## src/rtl/ctrl_pkg.sv

```systemverilog
// rtl/ctrl_pkg.sv - opcodes, ALU/bit-op codes, FSM states and decode bundle for decode_ctrl
package ctrl_pkg;

  localparam logic [3:0] OPC_NOP  = 4'h0;
  localparam logic [3:0] OPC_ADD  = 4'h1;
  localparam logic [3:0] OPC_SUB  = 4'h2;
  localparam logic [3:0] OPC_AND  = 4'h3;
  localparam logic [3:0] OPC_OR   = 4'h4;
  localparam logic [3:0] OPC_XOR  = 4'h5;
  localparam logic [3:0] OPC_MOV  = 4'h6;
  localparam logic [3:0] OPC_LDI  = 4'h7;
  localparam logic [3:0] OPC_SWAP = 4'h8;
  localparam logic [3:0] OPC_SETB = 4'h9;
  localparam logic [3:0] OPC_CLRB = 4'hA;
  localparam logic [3:0] OPC_TGLB = 4'hB;
  localparam logic [3:0] OPC_HALT = 4'hF;

  typedef enum logic [2:0] {
    ALU_ADD    = 3'd0,
    ALU_SUB    = 3'd1,
    ALU_AND    = 3'd2,
    ALU_OR     = 3'd3,
    ALU_XOR    = 3'd4,
    ALU_PASS_A = 3'd5
  } alu_op_e;

  localparam logic [1:0] BIT_SET = 2'b00;
  localparam logic [1:0] BIT_CLR = 2'b01;
  localparam logic [1:0] BIT_TGL = 2'b10;

  typedef enum logic [2:0] {
    ST_IDLE = 3'd0,
    ST_DEC  = 3'd1,
    ST_EXE  = 3'd2,
    ST_WB   = 3'd3,
    ST_HLT  = 3'd4
  } state_e;

  typedef struct packed {
    alu_op_e    alu_op;
    logic       is_write;
    logic       is_swap;
    logic       is_bitop;
    logic [1:0] bit_op;
    logic       is_imm;
    logic       is_halt;
    logic       is_illegal;
  } dec_t;

endpackage

```

## src/rtl/instr_decoder.sv

```systemverilog
// rtl/instr_decoder.sv - combinational opcode decode into control bundle
module instr_decoder
  import ctrl_pkg::*;
(
  input  logic [3:0] opc,
  output dec_t       dec
);

  always_comb begin
    dec = '0;
    case (opc)
      OPC_NOP:  dec = '0;
      OPC_ADD:  begin dec.alu_op = ALU_ADD;    dec.is_write = 1'b1; end
      OPC_SUB:  begin dec.alu_op = ALU_SUB;    dec.is_write = 1'b1; end
      OPC_AND:  begin dec.alu_op = ALU_AND;    dec.is_write = 1'b1; end
      OPC_OR:   begin dec.alu_op = ALU_OR;     dec.is_write = 1'b1; end
      OPC_XOR:  begin dec.alu_op = ALU_XOR;    dec.is_write = 1'b1; end
      OPC_MOV:  begin dec.alu_op = ALU_PASS_A; dec.is_write = 1'b1; end
      OPC_LDI:  begin dec.is_write = 1'b1; dec.is_imm = 1'b1; end
      OPC_SWAP: begin dec.is_write = 1'b1; dec.is_swap = 1'b1; end
      OPC_SETB: begin dec.is_write = 1'b1; dec.is_bitop = 1'b1; dec.bit_op = BIT_SET; end
      OPC_CLRB: begin dec.is_write = 1'b1; dec.is_bitop = 1'b1; dec.bit_op = BIT_CLR; end
      OPC_TGLB: begin dec.is_write = 1'b1; dec.is_bitop = 1'b1; dec.bit_op = BIT_TGL; end
      OPC_HALT: dec.is_halt = 1'b1;
      default:  dec.is_illegal = 1'b1;
    endcase
  end

endmodule

```

## src/rtl/decode_ctrl.sv

```systemverilog
// rtl/decode_ctrl.sv - 4-cycle decode/control stage driving the 8x16 register file
module decode_ctrl
  import ctrl_pkg::*;
#(
  parameter int DW = 16,
  parameter int AW = 3,
  parameter int CW = 16
) (
  input  logic          clk,
  input  logic          rst,
  input  logic [DW-1:0] instr,
  input  logic          instr_valid,
  output logic          instr_ready,
  input  logic [DW-1:0] alu_result,
  output logic [2:0]    alu_op,
  output logic [AW-1:0] read_addr_0,
  output logic [AW-1:0] read_addr_1,
  output logic [AW-1:0] reg_write_addr,
  output logic          write_en,
  output logic          swap_en,
  output logic          bit_op_en,
  output logic [1:0]    bit_op,
  output logic [3:0]    bit_position,
  output logic [DW-1:0] data_in,
  output logic          illegal,
  output logic          halted,
  output logic [CW-1:0] retired
);

  state_e        state_q, state_d;
  logic [DW-1:0] instr_q, instr_d;
  logic [DW-1:0] wb_q, wb_d;
  logic [CW-1:0] retired_q, retired_d;
  logic          instr_ready_q, instr_ready_d;
  logic [AW-1:0] ra0_q, ra0_d, ra1_q, ra1_d, wa_q, wa_d;
  logic [2:0]    alu_op_q, alu_op_d;
  logic          write_en_q, write_en_d, swap_en_q, swap_en_d;
  logic          bit_op_en_q, bit_op_en_d, illegal_q, illegal_d, halted_q, halted_d;
  logic [1:0]    bit_op_q, bit_op_d;
  logic [3:0]    bit_pos_q, bit_pos_d;

  // In IDLE decode the incoming word so read ports are valid as DEC begins.
  logic [DW-1:0] cur;
  dec_t          dec;

  assign cur = (state_q == ST_IDLE) ? instr : instr_q;

  instr_decoder u_dec (
    .opc (cur[15:12]),
    .dec (dec)
  );

  always_comb begin
    state_d       = state_q;
    instr_d       = instr_q;
    wb_d          = wb_q;
    retired_d     = retired_q;
    instr_ready_d = instr_ready_q;
    ra0_d         = ra0_q;
    ra1_d         = ra1_q;
    wa_d          = wa_q;
    alu_op_d      = alu_op_q;
    write_en_d    = write_en_q;
    swap_en_d     = swap_en_q;
    bit_op_en_d   = bit_op_en_q;
    bit_op_d      = bit_op_q;
    bit_pos_d     = bit_pos_q;
    illegal_d     = illegal_q;
    halted_d      = halted_q;
    case (state_q)
      ST_IDLE: begin
        if (instr_valid && instr_ready_q) begin
          state_d       = ST_DEC;
          instr_d       = instr;
          instr_ready_d = 1'b0;
          ra0_d         = cur[8:6];
          ra1_d         = dec.is_swap ? cur[8:6] : cur[5:3];
          alu_op_d      = dec.alu_op;
        end
      end
      ST_DEC: begin
        if (dec.is_halt) begin
          state_d  = ST_HLT;
          halted_d = 1'b1;
          ra0_d    = '0;
          ra1_d    = '0;
          alu_op_d = '0;
        end else begin
          state_d = ST_EXE;
        end
      end
      ST_EXE: begin
        state_d     = ST_WB;
        wb_d        = dec.is_imm ? {{(DW-8){1'b0}}, cur[7:0]} : alu_result;
        write_en_d  = dec.is_write;
        swap_en_d   = dec.is_swap;
        bit_op_en_d = dec.is_bitop;
        bit_op_d    = dec.is_bitop ? dec.bit_op : 2'b00;
        bit_pos_d   = dec.is_bitop ? cur[3:0] : 4'h0;
        wa_d        = dec.is_write ? cur[11:9] : '0;
        illegal_d   = dec.is_illegal;
        retired_d   = retired_q + CW'(1);
      end
      ST_WB: begin
        state_d       = ST_IDLE;
        instr_ready_d = 1'b1;
        wb_d          = '0;
        write_en_d    = 1'b0;
        swap_en_d     = 1'b0;
        bit_op_en_d   = 1'b0;
        bit_op_d      = 2'b00;
        bit_pos_d     = 4'h0;
        wa_d          = '0;
        illegal_d     = 1'b0;
        ra0_d         = '0;
        ra1_d         = '0;
        alu_op_d      = '0;
      end
      ST_HLT: state_d = ST_HLT;
      default: state_d = ST_IDLE;
    endcase
  end

  always_ff @(posedge clk or negedge rst) begin
    if (!rst) begin
      state_q       <= ST_IDLE;
      instr_q       <= '0;
      wb_q          <= '0;
      retired_q     <= '0;
      instr_ready_q <= 1'b1;
      ra0_q         <= '0;
      ra1_q         <= '0;
      wa_q          <= '0;
      alu_op_q      <= '0;
      write_en_q    <= 1'b0;
      swap_en_q     <= 1'b0;
      bit_op_en_q   <= 1'b0;
      bit_op_q      <= 2'b00;
      bit_pos_q     <= 4'h0;
      illegal_q     <= 1'b0;
      halted_q      <= 1'b0;
    end else begin
      state_q       <= state_d;
      instr_q       <= instr_d;
      wb_q          <= wb_d;
      retired_q     <= retired_d;
      instr_ready_q <= instr_ready_d;
      ra0_q         <= ra0_d;
      ra1_q         <= ra1_d;
      wa_q          <= wa_d;
      alu_op_q      <= alu_op_d;
      write_en_q    <= write_en_d;
      swap_en_q     <= swap_en_d;
      bit_op_en_q   <= bit_op_en_d;
      bit_op_q      <= bit_op_d;
      bit_pos_q     <= bit_pos_d;
      illegal_q     <= illegal_d;
      halted_q      <= halted_d;
    end
  end

  assign instr_ready    = instr_ready_q;
  assign alu_op         = alu_op_q;
  assign read_addr_0    = ra0_q;
  assign read_addr_1    = ra1_q;
  assign reg_write_addr = wa_q;
  assign write_en       = write_en_q;
  assign swap_en        = swap_en_q;
  assign bit_op_en      = bit_op_en_q;
  assign bit_op         = bit_op_q;
  assign bit_position   = bit_pos_q;
  assign data_in        = wb_q;
  assign illegal        = illegal_q;
  assign halted         = halted_q;
  assign retired        = retired_q;

endmodule

```

## config.mk

```make
export PLATFORM = asap7
export DESIGN_NAME = decode_ctrl
export DESIGN_NICKNAME = d
export VERILOG_FILES = /design/src/rtl/ctrl_pkg.sv /design/src/rtl/instr_decoder.sv /design/src/rtl/decode_ctrl.sv
export SDC_FILE = /design/constraint.sdc
export NUM_CORES = 1
export LEC_CHECK = 0
export BUFFER_PORTS_ARGS = -buffer_cell BUFx3_ASAP7_75t_R
export CAP_MARGIN = 20
export CORE_MARGIN = 1
export CORE_UTILIZATION = 40
export CORNER = TC
export DETAILED_ROUTE_END_ITERATION = 12
export GPL_TIMING_DRIVEN = 0
export PLACE_DENSITY_LB_ADDON = 0.08
export SLEW_MARGIN = 10
export SYNTH_ARGS = -nofsm -noshare
export SYNTH_HDL_FRONTEND = slang
export SYNTH_SLANG_ARGS = --single-unit
```

## constraint.sdc

```tcl
# times in ps, capacitances in fF
create_clock -name clk -period 410 [get_ports clk]
set_input_delay 61.5 -clock clk [delete_from_list [all_inputs] [get_ports clk]]
set_output_delay 61.5 -clock clk [all_outputs]
set_load 5 [all_outputs]
```

# == Word level (Yosys, flattened, before mapping) ==
# Cells that the tools add are included.
# op_classes
reduce_logical,12
add_sub_neg,1
n_mux,33
eq_ne,18
# ops
cell,n
3-bit one-hot mux with 3 select lines,4
16-bit 2-to-1 mux,2
16-bit one-hot mux with 2 select lines,1
3-bit 2-to-1 mux,8
"4-bit == test, second input constant",5
"16-bit by 1-bit adder with 16-bit output, second input constant",1
"4-bit by 3-bit == test with 1-bit output, second input constant",4
3-bit one-hot mux with 5 select lines,1
13-bit OR reduction,1
3-bit one-hot mux with 4 select lines,1
11-bit OR reduction,1
1-bit one-hot mux with 2 select lines,5
"4-bit by 2-bit == test with 1-bit output, second input constant",2
4-bit one-hot mux with 2 select lines,1
"3-bit by 2-bit == test with 1-bit output, second input constant",2
1-bit 2-to-1 mux,6
3-bit one-hot mux with 2 select lines,1
2-bit AND reduction,3
"4-bit by 1-bit == test with 1-bit output, second input constant",1
4-bit zero test,1
4-bit 2-to-1 mux,1
2-bit one-hot mux with 2 select lines,1
2-bit nonzero test,2
"3-bit by 1-bit == test with 1-bit output, second input constant",1
other kinds (8),8
# word_totals
regBits,75
out_inout_bits,56
in_bits,35
word_cells,80

# == Longest topological paths before layout ==
# Gate-level depths: netlist of run 1.
# depth
word_depth,7
ltp_mapped,8
depth_no_buf,5

# == Modules after synthesis ==
# From an unflattened synthesis of run 1, not the netlist that was laid out.
# unflattened
cells_unflattened,378
hier_area_um2,55.360
# modules_own_cells
module,seq_area_each_um2,n_inst,cells_per_inst,area_each_um2
decode_ctrl,28.431,1,354,52.925
instr_decoder,0.000,1,24,2.435

# == Least setup slack after synthesis of run 1 ==
# OpenSTA, ideal clock, no wires.
# synth_path
kind,reg-to-reg
startpoint,register state_q[2]
endpoint,register retired_q[15] (netlist: retired[15])
setup_ps,28.0
required_time_ps,382.0
stages_incl_launch_ff,6
path_buffers,0
arrival_ps,283.7
period_less_slack_ps,311.7
path_slack_ps,98.3
path_cell_list,DFFASRHQNx1 -> NAND2x2 -> OR4x1 -> OR5x1 -> OR5x1 -> XNOR2x1
# synth_via
elab_chain_cells,1
# synth_rtl
element,line_no,text
start: declaration,decode_ctrl.sv:30,"state_e state_q, state_d;"
start signal: assignment,decode_ctrl.sv:143,state_q <= state_d;
3-bit by 2-bit == test with 1-bit output,decode_ctrl.sv:70,case (state_q)
end signal: assignment,decode_ctrl.sv:146,retired_q <= retired_d;
end: declaration,decode_ctrl.sv:33,"logic [CW-1:0] retired_q, retired_d;"
# Every way passes these cells.
# A chain may end at the register's enable or synchronous reset.

# == Final worst setup path of run 1 ==
# Ends and elaborated chain as after synthesis.

==> impl_summary.txt, run 1 <==
----------------------------------------------------
[Synthesis]
  Top cell types by occurrence after synthesis ... DFFASRHQNx1, INVx1, AO21x1
  FF+latch count, synth ... 74
  Mapped Cells ... around 350
  Area share of xor/xnor cells in the synthesized design ... 4.64%
  Top cell type's share of synthesized area ... 53.5%
  Main combinational cell family by area after synthesis ... simple AND/OR/NAND/NOR gates
  Post-synth design cell area ... 52.4 sq um
  Post-synthesis async set-or-reset flop share ... 100%
  Total number of yosys warnings ... 1
  Average cell area after synthesis ... roughly 0.15 sq um
  Share of the synthesized area in compound gates (AO/OA/AOI/OAI) ... 16.0%
  Top area cells in the synthesized netlist ... DFFASRHQNx1, INVx1, AO21x1, XNOR2x2, AO32x1
  Simple-gate share of the synthesized area ... between 15 and 20%
  Adder-Cell Fraction of Synth Area ... 0%
  Dominant cell type by area after synthesis ... DFFASRHQNx1
  Most used flip-flop cell after synthesis ... DFFASRHQNx1
  Number of distinct standard cells referenced by the synthesized netlist ... 28
  Fraction of the yosys area taken by sequential cells ... roughly 53%
  Count leader, synth ... DFFASRHQNx1

[Clocking]
  Number of buffers added to fix hold violations after cts ... 0
  Number of buffers inserted to repair setup after CTS ... 0
  H-tree depth ... 3
  Clock root buffer ... BUFx4
  Clock latency at the later pin of the worst-skew pair ... roughly 63 ps
  Number of CTS-inserted buffers ... 9
  Clock transition at the registers of the reported paths ... between 20 and 25 ps
  TritonCTS clock tree ... done
  Post-CTS sizing ... 0
  CTS Sinks ... 74
  Max clock buf depth ... 2

[Layout]
  Diode count ... 0
  Growth of design area from synthesis to finish ... 29.0%
  Layout Cell Area excl Fill ... 67.7 sq um
  Fraction of final layout cells with drive strength greater than 1 ... between 20% and 30%
  Post-layout net count ... about 560

[Pwr]
  Power share of the clock group ... 14.3%
  Net switching power of the design ... between 400 and 500 uW
  Reg power frac ... approximately 32%
  Gate power share ... 53.3%
  Sw frac ... between 40% and 50%
  Leakage power total ... 0.0476 uW
  Power density over cell area ... around 15000 nW/um^2
  Maximum resistive drop on vdd ... 3.81 mV
  Power Internal ... roughly 580 uW

[STA]
  Shortest clock period the worst path allows after layout ... approximately 320 ps
  Final setup fails ... 0
  Number of slew-limit violations in the final report ... 0
  Worst clock skew ... 3.79 ps
  Rel. slew slack ... 23.3%
  Final number of hold-violating endpoints ... 0
  Setup_tns ... 0 ps
  Setup repair after global routing missed its margin ... no
  Max frequency ... roughly 3.1 GHz
  Tightest Pin Transition ... 245 ps
  Final Cycle Share ... roughly 80%

[Global routing]
  Via count of the first global-routing pass ... around 3600
  Maximum number of pins on one net before global-route repair ... 75
  All-Layer GR Usage ... between 7 and 8%
  Wire length of the first global-routing pass ... between 1500 and 2000 microns
  Final global-route overflow total ... 0

[Worst setup path]
  Crit-path max FO ... 7
  Startpoint of the worst-slack reg-to-reg timing path ... state_q[2]
  Worst setup path category ... reg2reg
  Element type at the critical path end ... flip-flop
  Critical path required time ... between 400 and 500 ps
  R2R cell count ... 5
  R2r setup slk ... 85 ps
  Signal arrival time at the worst endpoint ... ~370 ps
  Critical Path Source Type ... flip-flop
  Worst reg2reg path endpoint ... retired[15]

[Die]
  Initial Utilization ... between 40% and 50%
  Std-Cell Rows ... 42
  I/O pin cnt ... 91
  Die width ... approximately 13 microns
  Vertical die dimension ... 13.5 microns
  Placeable core region ... between 100 and 150 sq um
  Total die area ... approximately 180 sq um

[Detailed routing]
  DRC marker count from the first detailed-route iteration ... slightly above 90
  M3 WL post-DR ... 514 microns
  Number of search-and-repair iterations in the first detailed-routing pass ... 4
  Vias per cell ... between 6 and 7
  Number of antenna-violating nets in the routed design ... 0
  Average wire per standard cell ... 1.85 microns
  M4 WL post-DR ... around 110 microns
  Routed length on M2 ... 468 microns
  Total vias in the final route ... 3857
  Count of unresolved DRC violations after routing ... 0
  Final WL ... roughly 1100 microns

[Place]
  Number of I/O port buffers ... 90
  Standard cell area after detailed placement ... approximately 66 sq um
  Final HPWL DP ... around 850 microns
  Final weighted congestion of routability-driven global placement ... about 0.54

[Hold path]
  HP Start ... instr[11]
  Hold worst-path end ... instr_q[11]
  Worst Hold Class ... in2reg
  Cell count of the worst hold path ... 2

[Run]
  Number of maximum-capacitance constraint violations ... 0

[Outcome]
  Run status ... complete, no violations

----------------------------------------------------
==> power by group through the flow <==
stage / Clock, uW / Combinational, uW / Sequential (uW)
2_1_floorplan: 0 / 408 / 327
3_3_place_gp: 0 / 537 / 332
3_5_place_dp: 0 / 541 / 332
4_1_cts: 147 / 542 / 327
5_1_grt: 154 / 565 / 331
6_report: 144 / 538 / 327
==> metrics by stage <==
step | cells | power (uW) | util [%] | worst slack (ps) | hold slack [ps]
after floorplan | 425 | 735 | - | 98.3 | 34.8
after global placement | 599 | 869 | 51.0 | 86.4 | 56.0
after detailed placement | 599 | 873 | 51.0 | 83.2 | 56.1
after CTS | 614 | 1020 | 52.4 | 84.0 | 13.7
after global routing | 614 | 1050 | 52.4 | 76.2 | 10.2
final | 614 | 1010 | 52.4 | 85.1 | 16.3
==> how the worst max path moves through the flow <==
stage	slack [ps]	cells after the start	startpoint	endpoint
global placement	86	5	state_q[2]	retired[15]
finish	85	5	state_q[2]	retired[15]
floorplan	98	5	state_q[2]	retired[15]
CTS	84	5	state_q[2]	retired[15]
global route	76	5	state_q[2]	retired[15]
detailed placement	83	5	state_q[2]	retired[15]
==> worst max-delay path: stages, from the launching register on <==
cell	delay [ps]
DFFASRHQNx1	85
NAND2x2	25
OR4x1	57
OR5x1	68
OR5x1	57
XNOR2x1	14
==> kinds of logic after synthesis <==
group                  count (synthesis)
XOR/XNOR                              15
AND/OR/NAND/NOR                       97
other                                  1
buffers and inverters                 89
flip-flops                            74
AO/OA/AOI/OAI                         76
==> state kept, by name (all words and copies together) (netlist names) <==
signal	count
retired	16
bit_op	2
read_addr_1	3
read_addr_0	3
alu_op	3
bit_position	4
halted	1
data_in	16
instr_q	15
swap_en	1
illegal	1
bit_op_en	1
write_en	1
reg_write_addr	3
state_q	3
instr_ready	1
==> layout make-up <==
cell class | instances | area, sq um
Buffer | 16 | 1.24
Sequential cell | 74 | 28.1
Timing Repair Buffer | 90 | 7.87
Inverter | 73 | 3.19
Clock inverter | 1 | 0.0875
Multi-Input combinational cell | 188 | 19.9
Clock buffer | 14 | 1.62
Tie cell | 74 | 3.24
Fill cell | 751 | 61.5
Tap cell | 84 | 2.45
==> layout by cell type, fill, tap and decap left out, drive strengths merged <==
cell         n
OAI21        6
NAND2       15
AOI21        3
BUF        120
NAND3        1
AND5         3
OA211        1
OA21         3
AND3         8
AO221        8
TIEHI       74
OR3         12
OR2          4
OR5          3
XNOR2       15
AO32        16
DFFASRHQN   74
OR4         10
AO21        30
AND2        15
AND4         9
AO22         2
INV         74
OAI22        7
NOR2        17
==> per-layer routing <==
metal  vias to the layer above  GRT usage [%]  share of wire [%]
M7                           -              0                  0
M5                           0           3.39                4.3
M4                          51           2.77                9.3
M3                         239           14.4                 45
M1                        1451              -                  -
M2                        2116           19.0                 41
M6                           0              0                  0
Power figures use the tool's default switching activity.
==> inputs of run 2 (changes only) <==
ABC_AREA = 1   (was not set)
clock period = 270 ps   (was 410 ps; I/O delays follow)
==> run 2 against run 1 <==
Effect of this change:
- the flow now finishes with violations (negative setup slack)
- synthesized area is 13% higher
- die area increased by 11%
- global-route usage increased by 0.12 points
- cell count rose by 20%
- maximum frequency is 9.2% higher
- worst setup slack got worse by 110 ps
- clock skew up 0.23 ps
- critical endpoint is now bit_position[0]
- largest cell class unchanged
- largest power group unchanged
==> impl_summary.txt, run 2 <==
----------------------------------------------------
[Outcome]
  Run status ... complete, but fails checks
  Violated checks ... negative setup slack

[Clocking]
  Clock root buffer ... BUFx4
  Clock latency at the later pin of the worst-skew pair ... 64 ps (about the same)
  H-tree depth ... 3 (unchanged)
  Number of CTS-inserted buffers ... 9 (unchanged)
  Clock transition at the registers of the reported paths ... 23 ps (about the same)
  TritonCTS clock tree ... done
  Max clock buf depth ... 2 (unchanged)
  CTS Sinks ... 75 (+1.4%)

[Pwr]
  Maximum resistive drop on vdd ... 6.20 mV (+63%)
  Power density over cell area ... 25900 nW/um^2 (+74%)
  Leakage power total ... 0.0624 uW (+31%)

[Worst setup path]
  Worst setup path startpoint ... state_q[0]
  Element type at the critical path end ... flip-flop
  Crit-path max cell delay ... 81 ps (-3 ps)
  Worst setup path category ... reg2reg
  Signal arrival time at the worst endpoint ... 343 ps (-27 ps)
  Gate family responsible for the most delay along the worst path ... simple AND/OR/NAND/NOR gates
  Critical Path Source Type ... flip-flop
  Cells along the critical path ... NAND2x2, BUFx3, OAI21x1, OAI21x1, NAND2x1, OR3x2, OAI21x1
  Crit-path max FO ... 8 (+1)
  Library cell contributing the largest single delay on the critical path ... DFFASRHQNx1
  Startpoint of the worst-slack reg-to-reg timing path ... state_q[0]
  Critical path required time ... 315 ps (-140 ps)
  Most frequent cell on the critical path ... OAI21x1
  Number of buffers and inverters on the critical path ... 1 (+1)
  R2r setup slk ... -27 ps (-113 ps)

[Detailed routing]
  DRC marker count from the first detailed-route iteration ... 110 (+21%)
  Average wire per standard cell ... 1.71 microns (-7.9%)
  Count of unresolved DRC violations after routing ... 0 (unchanged)
  Number of antenna-violating nets in the routed design ... 0 (unchanged)
  Vias per cell ... 5.92 (-5.7%)
  Total vias in the final route ... 4370 (+13%)
  Number of search-and-repair iterations in the first detailed-routing pass ... 4 (unchanged)
  Final WL ... 1260 microns (+11%)

[Synthesis]
  Most used flip-flop cell after synthesis ... DFFASRHQNx1
  Post-synth design cell area ... 59.3 sq um (+13%)
  Top cell types by occurrence after synthesis ... INVx1, DFFASRHQNx1, OAI21x1
  Mapped Cells ... 420 (+19%)
  Average cell area after synthesis ... 0.141 sq um (-5.2%)
  Fraction of the yosys area taken by sequential cells ... 47.9% (-5.6 points)
  Number of distinct standard cells referenced by the synthesized netlist ... 26 (-7.1%)
  Post-synthesis async set-or-reset flop share ... 100% (unchanged)
  Count leader, synth ... INVx1
  Top cell type's share of synthesized area ... 47.9% (-5.6 points)
  Dominant cell type by area after synthesis ... DFFASRHQNx1
  Top area cells in the synthesized netlist ... DFFASRHQNx1, OAI21x1, INVx1, AO21x1, NOR2x1
  FF+latch count, synth ... 75 (+1.4%)
  Total number of yosys warnings ... 1 (unchanged)

[Global routing]
  Via count of the first global-routing pass ... 4259 (+19%)
  Maximum number of pins on one net before global-route repair ... 76 (+1.3%)
  All-Layer GR Usage ... 8.09% (+0.12 points)
  Wire length of the first global-routing pass ... 2030 microns (+13%)
  Final global-route overflow total ... 0 (unchanged)

[STA]
  Final number of hold-violating endpoints ... 0 (unchanged)
  Final setup fails ... 47 (+47)
  Worst path setup slack after routing ... -27.5 ps (-113 ps)
  Rel. slew slack ... 78.6% (+55 points)
  Setup_tns ... -860 ps (-860 ps)
  Final Cycle Share ... 110% (+31 points)
  Tightest Pin Transition ... 68.3 ps (-177 ps)
  Number of slew-limit violations in the final report ... 0 (unchanged)
  Shortest clock period the worst path allows after layout ... 297 ps (-27.4 ps)
  Max frequency ... 3.36 GHz (+9.2%)
  Setup repair after global routing missed its margin ... yes
  Worst clock skew ... 4.01 ps (+0.227 ps)

[Die]
  Vertical die dimension ... 14.2 microns (+5.4%)
  Initial Utilization ... 41.1% (+0.51 points)
  Total die area ... 201 sq um (+11%)
  I/O pin cnt ... 91 (unchanged)
  Die width ... 14.2 microns (+5.4%)
  Std-Cell Rows ... 44 (+4.8%)
  Placeable core region ... 144 sq um (+12%)

[Layout]
  Top library cells by usage in the layout, fill and taps aside ... BUFx3, INVx1, DFFASRHQNx1, TIEHIx1, OAI21x1
  Final core utilization ... 56.4% (+4.0 points)
  Post-layout net count ... 681 (+21%)
  Growth of design area from synthesis to finish ... 37.2%
  Commonest non-fill, non-tap cell in the layout ... BUFx3
  Fraction of final layout cells with drive strength greater than 1 ... 37.2% (+7.4 points)
  Diode count ... 0 (unchanged)

[Place]
  Final HPWL DP ... 937 microns (+9.8%)
  Final weighted congestion of routability-driven global placement ... 0.553 (+2.7%)
  Number of I/O port buffers ... 90 (unchanged)

[Hold path]
  Worst Hold Class ... in2reg
  HP Start ... instr[1]

[Run]
  Number of maximum-capacitance constraint violations ... 0 (unchanged)

----------------------------------------------------
run 2: cell count changes after synthesis, moves of 8 or more:
cell	previous run	this run
INVx1	73	88
OR3x1	12	2
XOR2x2	0	9
OAI21x1	6	58
AO32x1	16	6
XNOR2x2	13	0
OR4x1	10	0
AND4x1	9	0
AND3x1	8	16
NOR2x1	17	31
AO221x1	8	0
AO22x2	0	8
run 2: path summary, 6_finish.rpt:
path | end | cells past startpoint
max | bit_position[0] | 7
min | instr_q[1] | 3
max reg2reg | bit_position[0] | 7
min reg2reg | read_addr_0[0] | 1
max in group asynchronous | instr_ready | 5
min in group asynchronous | retired[7] | 4
run 2: area by class of cell:
type | count | area, sq um
fill | 828 | 62.9
sequential | 75 | 28.4
multi-input combinational | 238 | 26.4
timing repair buffer | 142 | 13.4
inverter | 90 | 4.07
tie | 75 | 3.28
tap | 88 | 2.57
clock buffer | 14 | 1.59
buffer | 15 | 1.57
clock inverter | 1 | 0.0875
run 2: where the power goes:
part           internal [uW]  total, uW  switching [uW]
combinational            582       1370             785
clock                    106        216             111
sequential               456        527            71.0
total                   1140       2110             967
run 2: layer usage:
layer	global-route usage, %	wire [microns]	up-vias
M2	18.7	512	2389
M5	3.26	52	0
M7	0	0	-
M6	0	0	0
M1	-	-	1705
M3	15.3	590	221
M4	2.48	103	55
run 2: tightest hold or removal path: cells and delay by family:
family | cells | cell delay (ps)
AO/OA/AOI/OAI | 1 | 17
buffers and inverters | 1 | 14
AND/OR/NAND/NOR | 1 | 15
run 2: logic make-up after synthesis:
logic type | Yosys count | synth area share, %
compound gates | 125 | 23.7
xor+xnor | 9 | 2.43
buf+inv | 106 | 8.92
flops | 75 | 47.9
other cells | 1 | 0.0737
simple gates | 104 | 17.0
run 2: stage by stage:
stage / power [uW] / setup slack (ps) / hold WS [ps] / instances / cell area, sq um
floorplan: 1450 / -28.8 / 13.8 / 494 / 62.8
global placement: 1700 / -57.3 / 56.9 / 672 / 73.2
detailed placement: 1710 / -61.3 / 57.3 / 672 / 73.2
CTS: 2060 / -27.4 / 4.31 / 725 / 79.2
global route: 2200 / -35.3 / 1.34 / 738 / 81.4
finish: 2110 / -27.5 / 7.05 / 738 / 81.4
run 2: what timing repair did:
item                                    CTS  global route
setup buffers                            25             9
gates resized for setup                  21            12
hold buffers                             13             2
gates cloned                              0             1
hold endpoints to repair                 13            37
pin swaps                                20            11
endpoints found under the setup margin   69            66
==> inputs of run 3 (changes only) <==
CELL_PAD_IN_SITES_DETAIL_PLACEMENT = 1   (was not set)
CELL_PAD_IN_SITES_GLOBAL_PLACEMENT = 2   (was not set)
CORE_UTILIZATION = 33   (was 40)
==> run 3 against run 2 <==
Effect of this change:
- the flow still finishes with violations (negative setup slack)
- routed wire length increased by 10%
- non-clock buffer count down 2
- global-route usage is 0.80 points lower
- register-to-register slack better by 5 ps
- critical endpoint is now read_addr_1[2]
==> impl_summary.txt, run 3 (synthesis gave the netlist of run 2 again) <==
----------------------------------------------------
[Global routing]
  Via count of the first global-routing pass ... 4362 (+2.4%)
  All-Layer GR Usage ... 7.30% (-0.80 points)
  Wire length of the first global-routing pass ... 2230 microns (+10%)
  Maximum number of pins on one net before global-route repair ... 76 (unchanged)
  Final global-route overflow total ... 0 (unchanged)

[Detailed routing]
  Number of search-and-repair iterations in the first detailed-routing pass ... 3 (-1)
  Final WL ... 1390 microns (+10%)
  Count of unresolved DRC violations after routing ... 0 (unchanged)
  Total vias in the final route ... 4410 (+0.92%)
  DRC marker count from the first detailed-route iteration ... 144 (+31%)
  Routed length on M2 ... 602 microns (+18%)
  Number of antenna-violating nets in the routed design ... 0 (unchanged)
  Vias per cell ... 5.90 (-0.30%)
  M3 WL post-DR ... 658 microns (+12%)
  Average wire per standard cell ... 1.86 microns (+9.1%)
  M4 WL post-DR ... 78 microns (-24%)
  Max layer used ... M5

[Worst setup path]
  Worst setup path category ... reg2reg
  Worst reg2reg path endpoint ... read_addr_1[2]
  Element type at the critical path end ... flip-flop
  Crit-path max FO ... 6 (-2)
  Critical Path Source Type ... flip-flop
  Worst setup path startpoint ... state_q[1]
  Critical path required time ... 314 ps (about the same)
  R2R cell count ... 9 (+2)
  Cells along the critical path ... AND2x4, NAND2x2, BUFx6f, OAI21x1, NOR2x2, AOI21x1, BUFx6f, OAI21x1, NAND2x1
  Gate family responsible for the most delay along the worst path ... simple AND/OR/NAND/NOR gates
  Library cell contributing the largest single delay on the critical path ... DFFASRHQNx1
  Startpoint of the worst-slack reg-to-reg timing path ... state_q[1]
  R2r setup slk ... -22 ps (+5 ps)
  Crit-path max cell delay ... 77 ps (-4 ps)
  Signal arrival time at the worst endpoint ... 336 ps (-6 ps)
  Number of buffers and inverters on the critical path ... 2 (+1)

[Place]
  Standard cell area after detailed placement ... 73.5 sq um (+0.40%)
  Worst slack at placement ... -65.2 ps (-3.89 ps)
  Final HPWL DP ... 1030 microns (+9.8%)
  Number of I/O port buffers ... 90 (unchanged)
  Final weighted congestion of routability-driven global placement ... 0.562 (+1.7%)

[Clocking]
  Number of CTS-inserted buffers ... 9 (unchanged)
  TritonCTS clock tree ... done
  Clock latency at the later pin of the worst-skew pair ... 64 ps (about the same)
  CTS Sinks ... 75 (unchanged)
  Max clock buf depth ... 2 (unchanged)
  Clock root buffer ... BUFx4
  Clock transition at the registers of the reported paths ... 23 ps (about the same)
  H-tree depth ... 3 (unchanged)

[Die]
  Vertical die dimension ... 15.4 microns (+8.7%)
  Placeable core region ... 176 sq um (+22%)
  Total die area ... 237 sq um (+18%)
  Initial Utilization ... 33.6% (-7.5 points)
  I/O pin cnt ... 91 (unchanged)
  Die width ... 15.4 microns (+8.7%)
  Std-Cell Rows ... 49 (+11%)

[STA]
  Rel. slew slack ... 80.2% (+1.6 points)
  Final setup fails ... 39 (-17%)
  Final Cycle Share ... 108% (-2.0 points)
  Worst path setup slack after routing ... -22.0 ps (+5.48 ps)
  Setup repair after global routing missed its margin ... yes
  Worst clock skew ... 5.15 ps (+1.14 ps)
  Worst hold slack ... 7.30 ps (+0.252 ps)
  Shortest clock period the worst path allows after layout ... 292 ps (-5.48 ps)
  Number of slew-limit violations in the final report ... 0 (unchanged)
  Max frequency ... 3.42 GHz (+1.9%)
  Final number of hold-violating endpoints ... 0 (unchanged)
  Tightest Pin Transition ... 63.3 ps (-5.06 ps)

[Layout]
  Area taken by flip-flops and latches ... 28.4 sq um (unchanged)
  Final core utilization ... 46.2% (-10 points)
  Growth of design area from synthesis to finish ... 37.5%
  Layout Cell Area excl Fill ... 81.6 sq um (+0.20%)
  Fraction of final layout cells with drive strength greater than 1 ... 37.6% (+0.37 points)
  Top library cells by usage in the layout, fill and taps aside ... BUFx3, INVx1, DFFASRHQNx1, TIEHIx1, OAI21x1
  Diode count ... 0 (unchanged)
  Multi-input logic area ... 26.7 sq um (+1.2%)
  Layout filler cell count ... 1190 (+44%)
  Post-layout net count ... 680 (-0.15%)
  Commonest non-fill, non-tap cell in the layout ... BUFx3

[Pwr]
  Power density over cell area ... 25900 nW/um^2 (-0.17%)
  Maximum resistive drop on vdd ... 4.53 mV (-27%)
  Leakage power total ... 0.0621 uW (-0.52%)

[Outcome]
  Violated checks ... negative setup slack
  Run status ... complete, but fails checks

[Hold path]
  Hold worst-path end ... instr_q[0]
  Worst Hold Class ... in2reg
  Cell count of the worst hold path ... 3 (unchanged)
  HP Start ... instr[0]

[Run]
  Number of maximum-capacitance constraint violations ... 0 (unchanged)

----------------------------------------------------
==> run 3: final cells by class <==
type                       instances  area share (%)
timing repair buffer             140            15.9
clock buffer                      14            1.98
multi-input combinational        239            32.8
buffer                            15            1.84
tie                               75            4.02
inverter                          90            4.99
tap                               98            3.50
sequential                        75            34.9
clock inverter                     1          0.0894
==> run 3: metal layers <==
metal,vias to the layer above,track usage [%]
M6,0,0
M5,0,2.63
M2,2491,17.0
M7,-,0
M1,1703,-
M3,164,13.9
M4,52,2.20
==> run 3: power by group <==
part	switching, uW	total (uW)	leakage [uW]	internal (uW)
Clock	110	219	0.00207	109
Sequential	70.4	526	0.0119	456
Combinational	797	1370	0.0481	568
Total	978	2110	0.0621	1130
==> run 3: through the flow <==
stage          instances  setup TNS (ps)  power (uW)
2_1_floorplan        494            -704        1450
3_3_place_gp         682           -2262        1710
3_5_place_dp         682           -2356        1720
4_1_cts              737            -457        2090
5_1_grt              747            -890        2200
6_report             747            -484        2110
==> run 3: worst max path at each step <==
stage	slack [ps]	cells after the start	endpoint
global route	-31	10	read_addr_1[2]
detailed placement	-65	7	read_addr_0[2]
CTS	-20	10	read_addr_1[2]
global placement	-64	7	read_addr_0[2]
floorplan	-29	8	alu_op[0]
finish	-22	9	read_addr_1[2]
==> run 3: what timing repair did <==
item / in CTS / in global routing
setup endpoints to repair: 69 / 58
hold endpoints to repair: 13 / 39
cloned: 2 / 0
pin swaps: 19 / 10
resized for setup: 19 / 13
setup buffers: 25 / 6
hold buffers: 13 / 3
==> run 3: tightest hold or removal path, delay by kind of cell <==
kind | cells | cell delay [ps]
buffers and inverters | 1 | 14
and+or+nand+nor | 1 | 14
AOI/OAI and AO/OA | 1 | 17
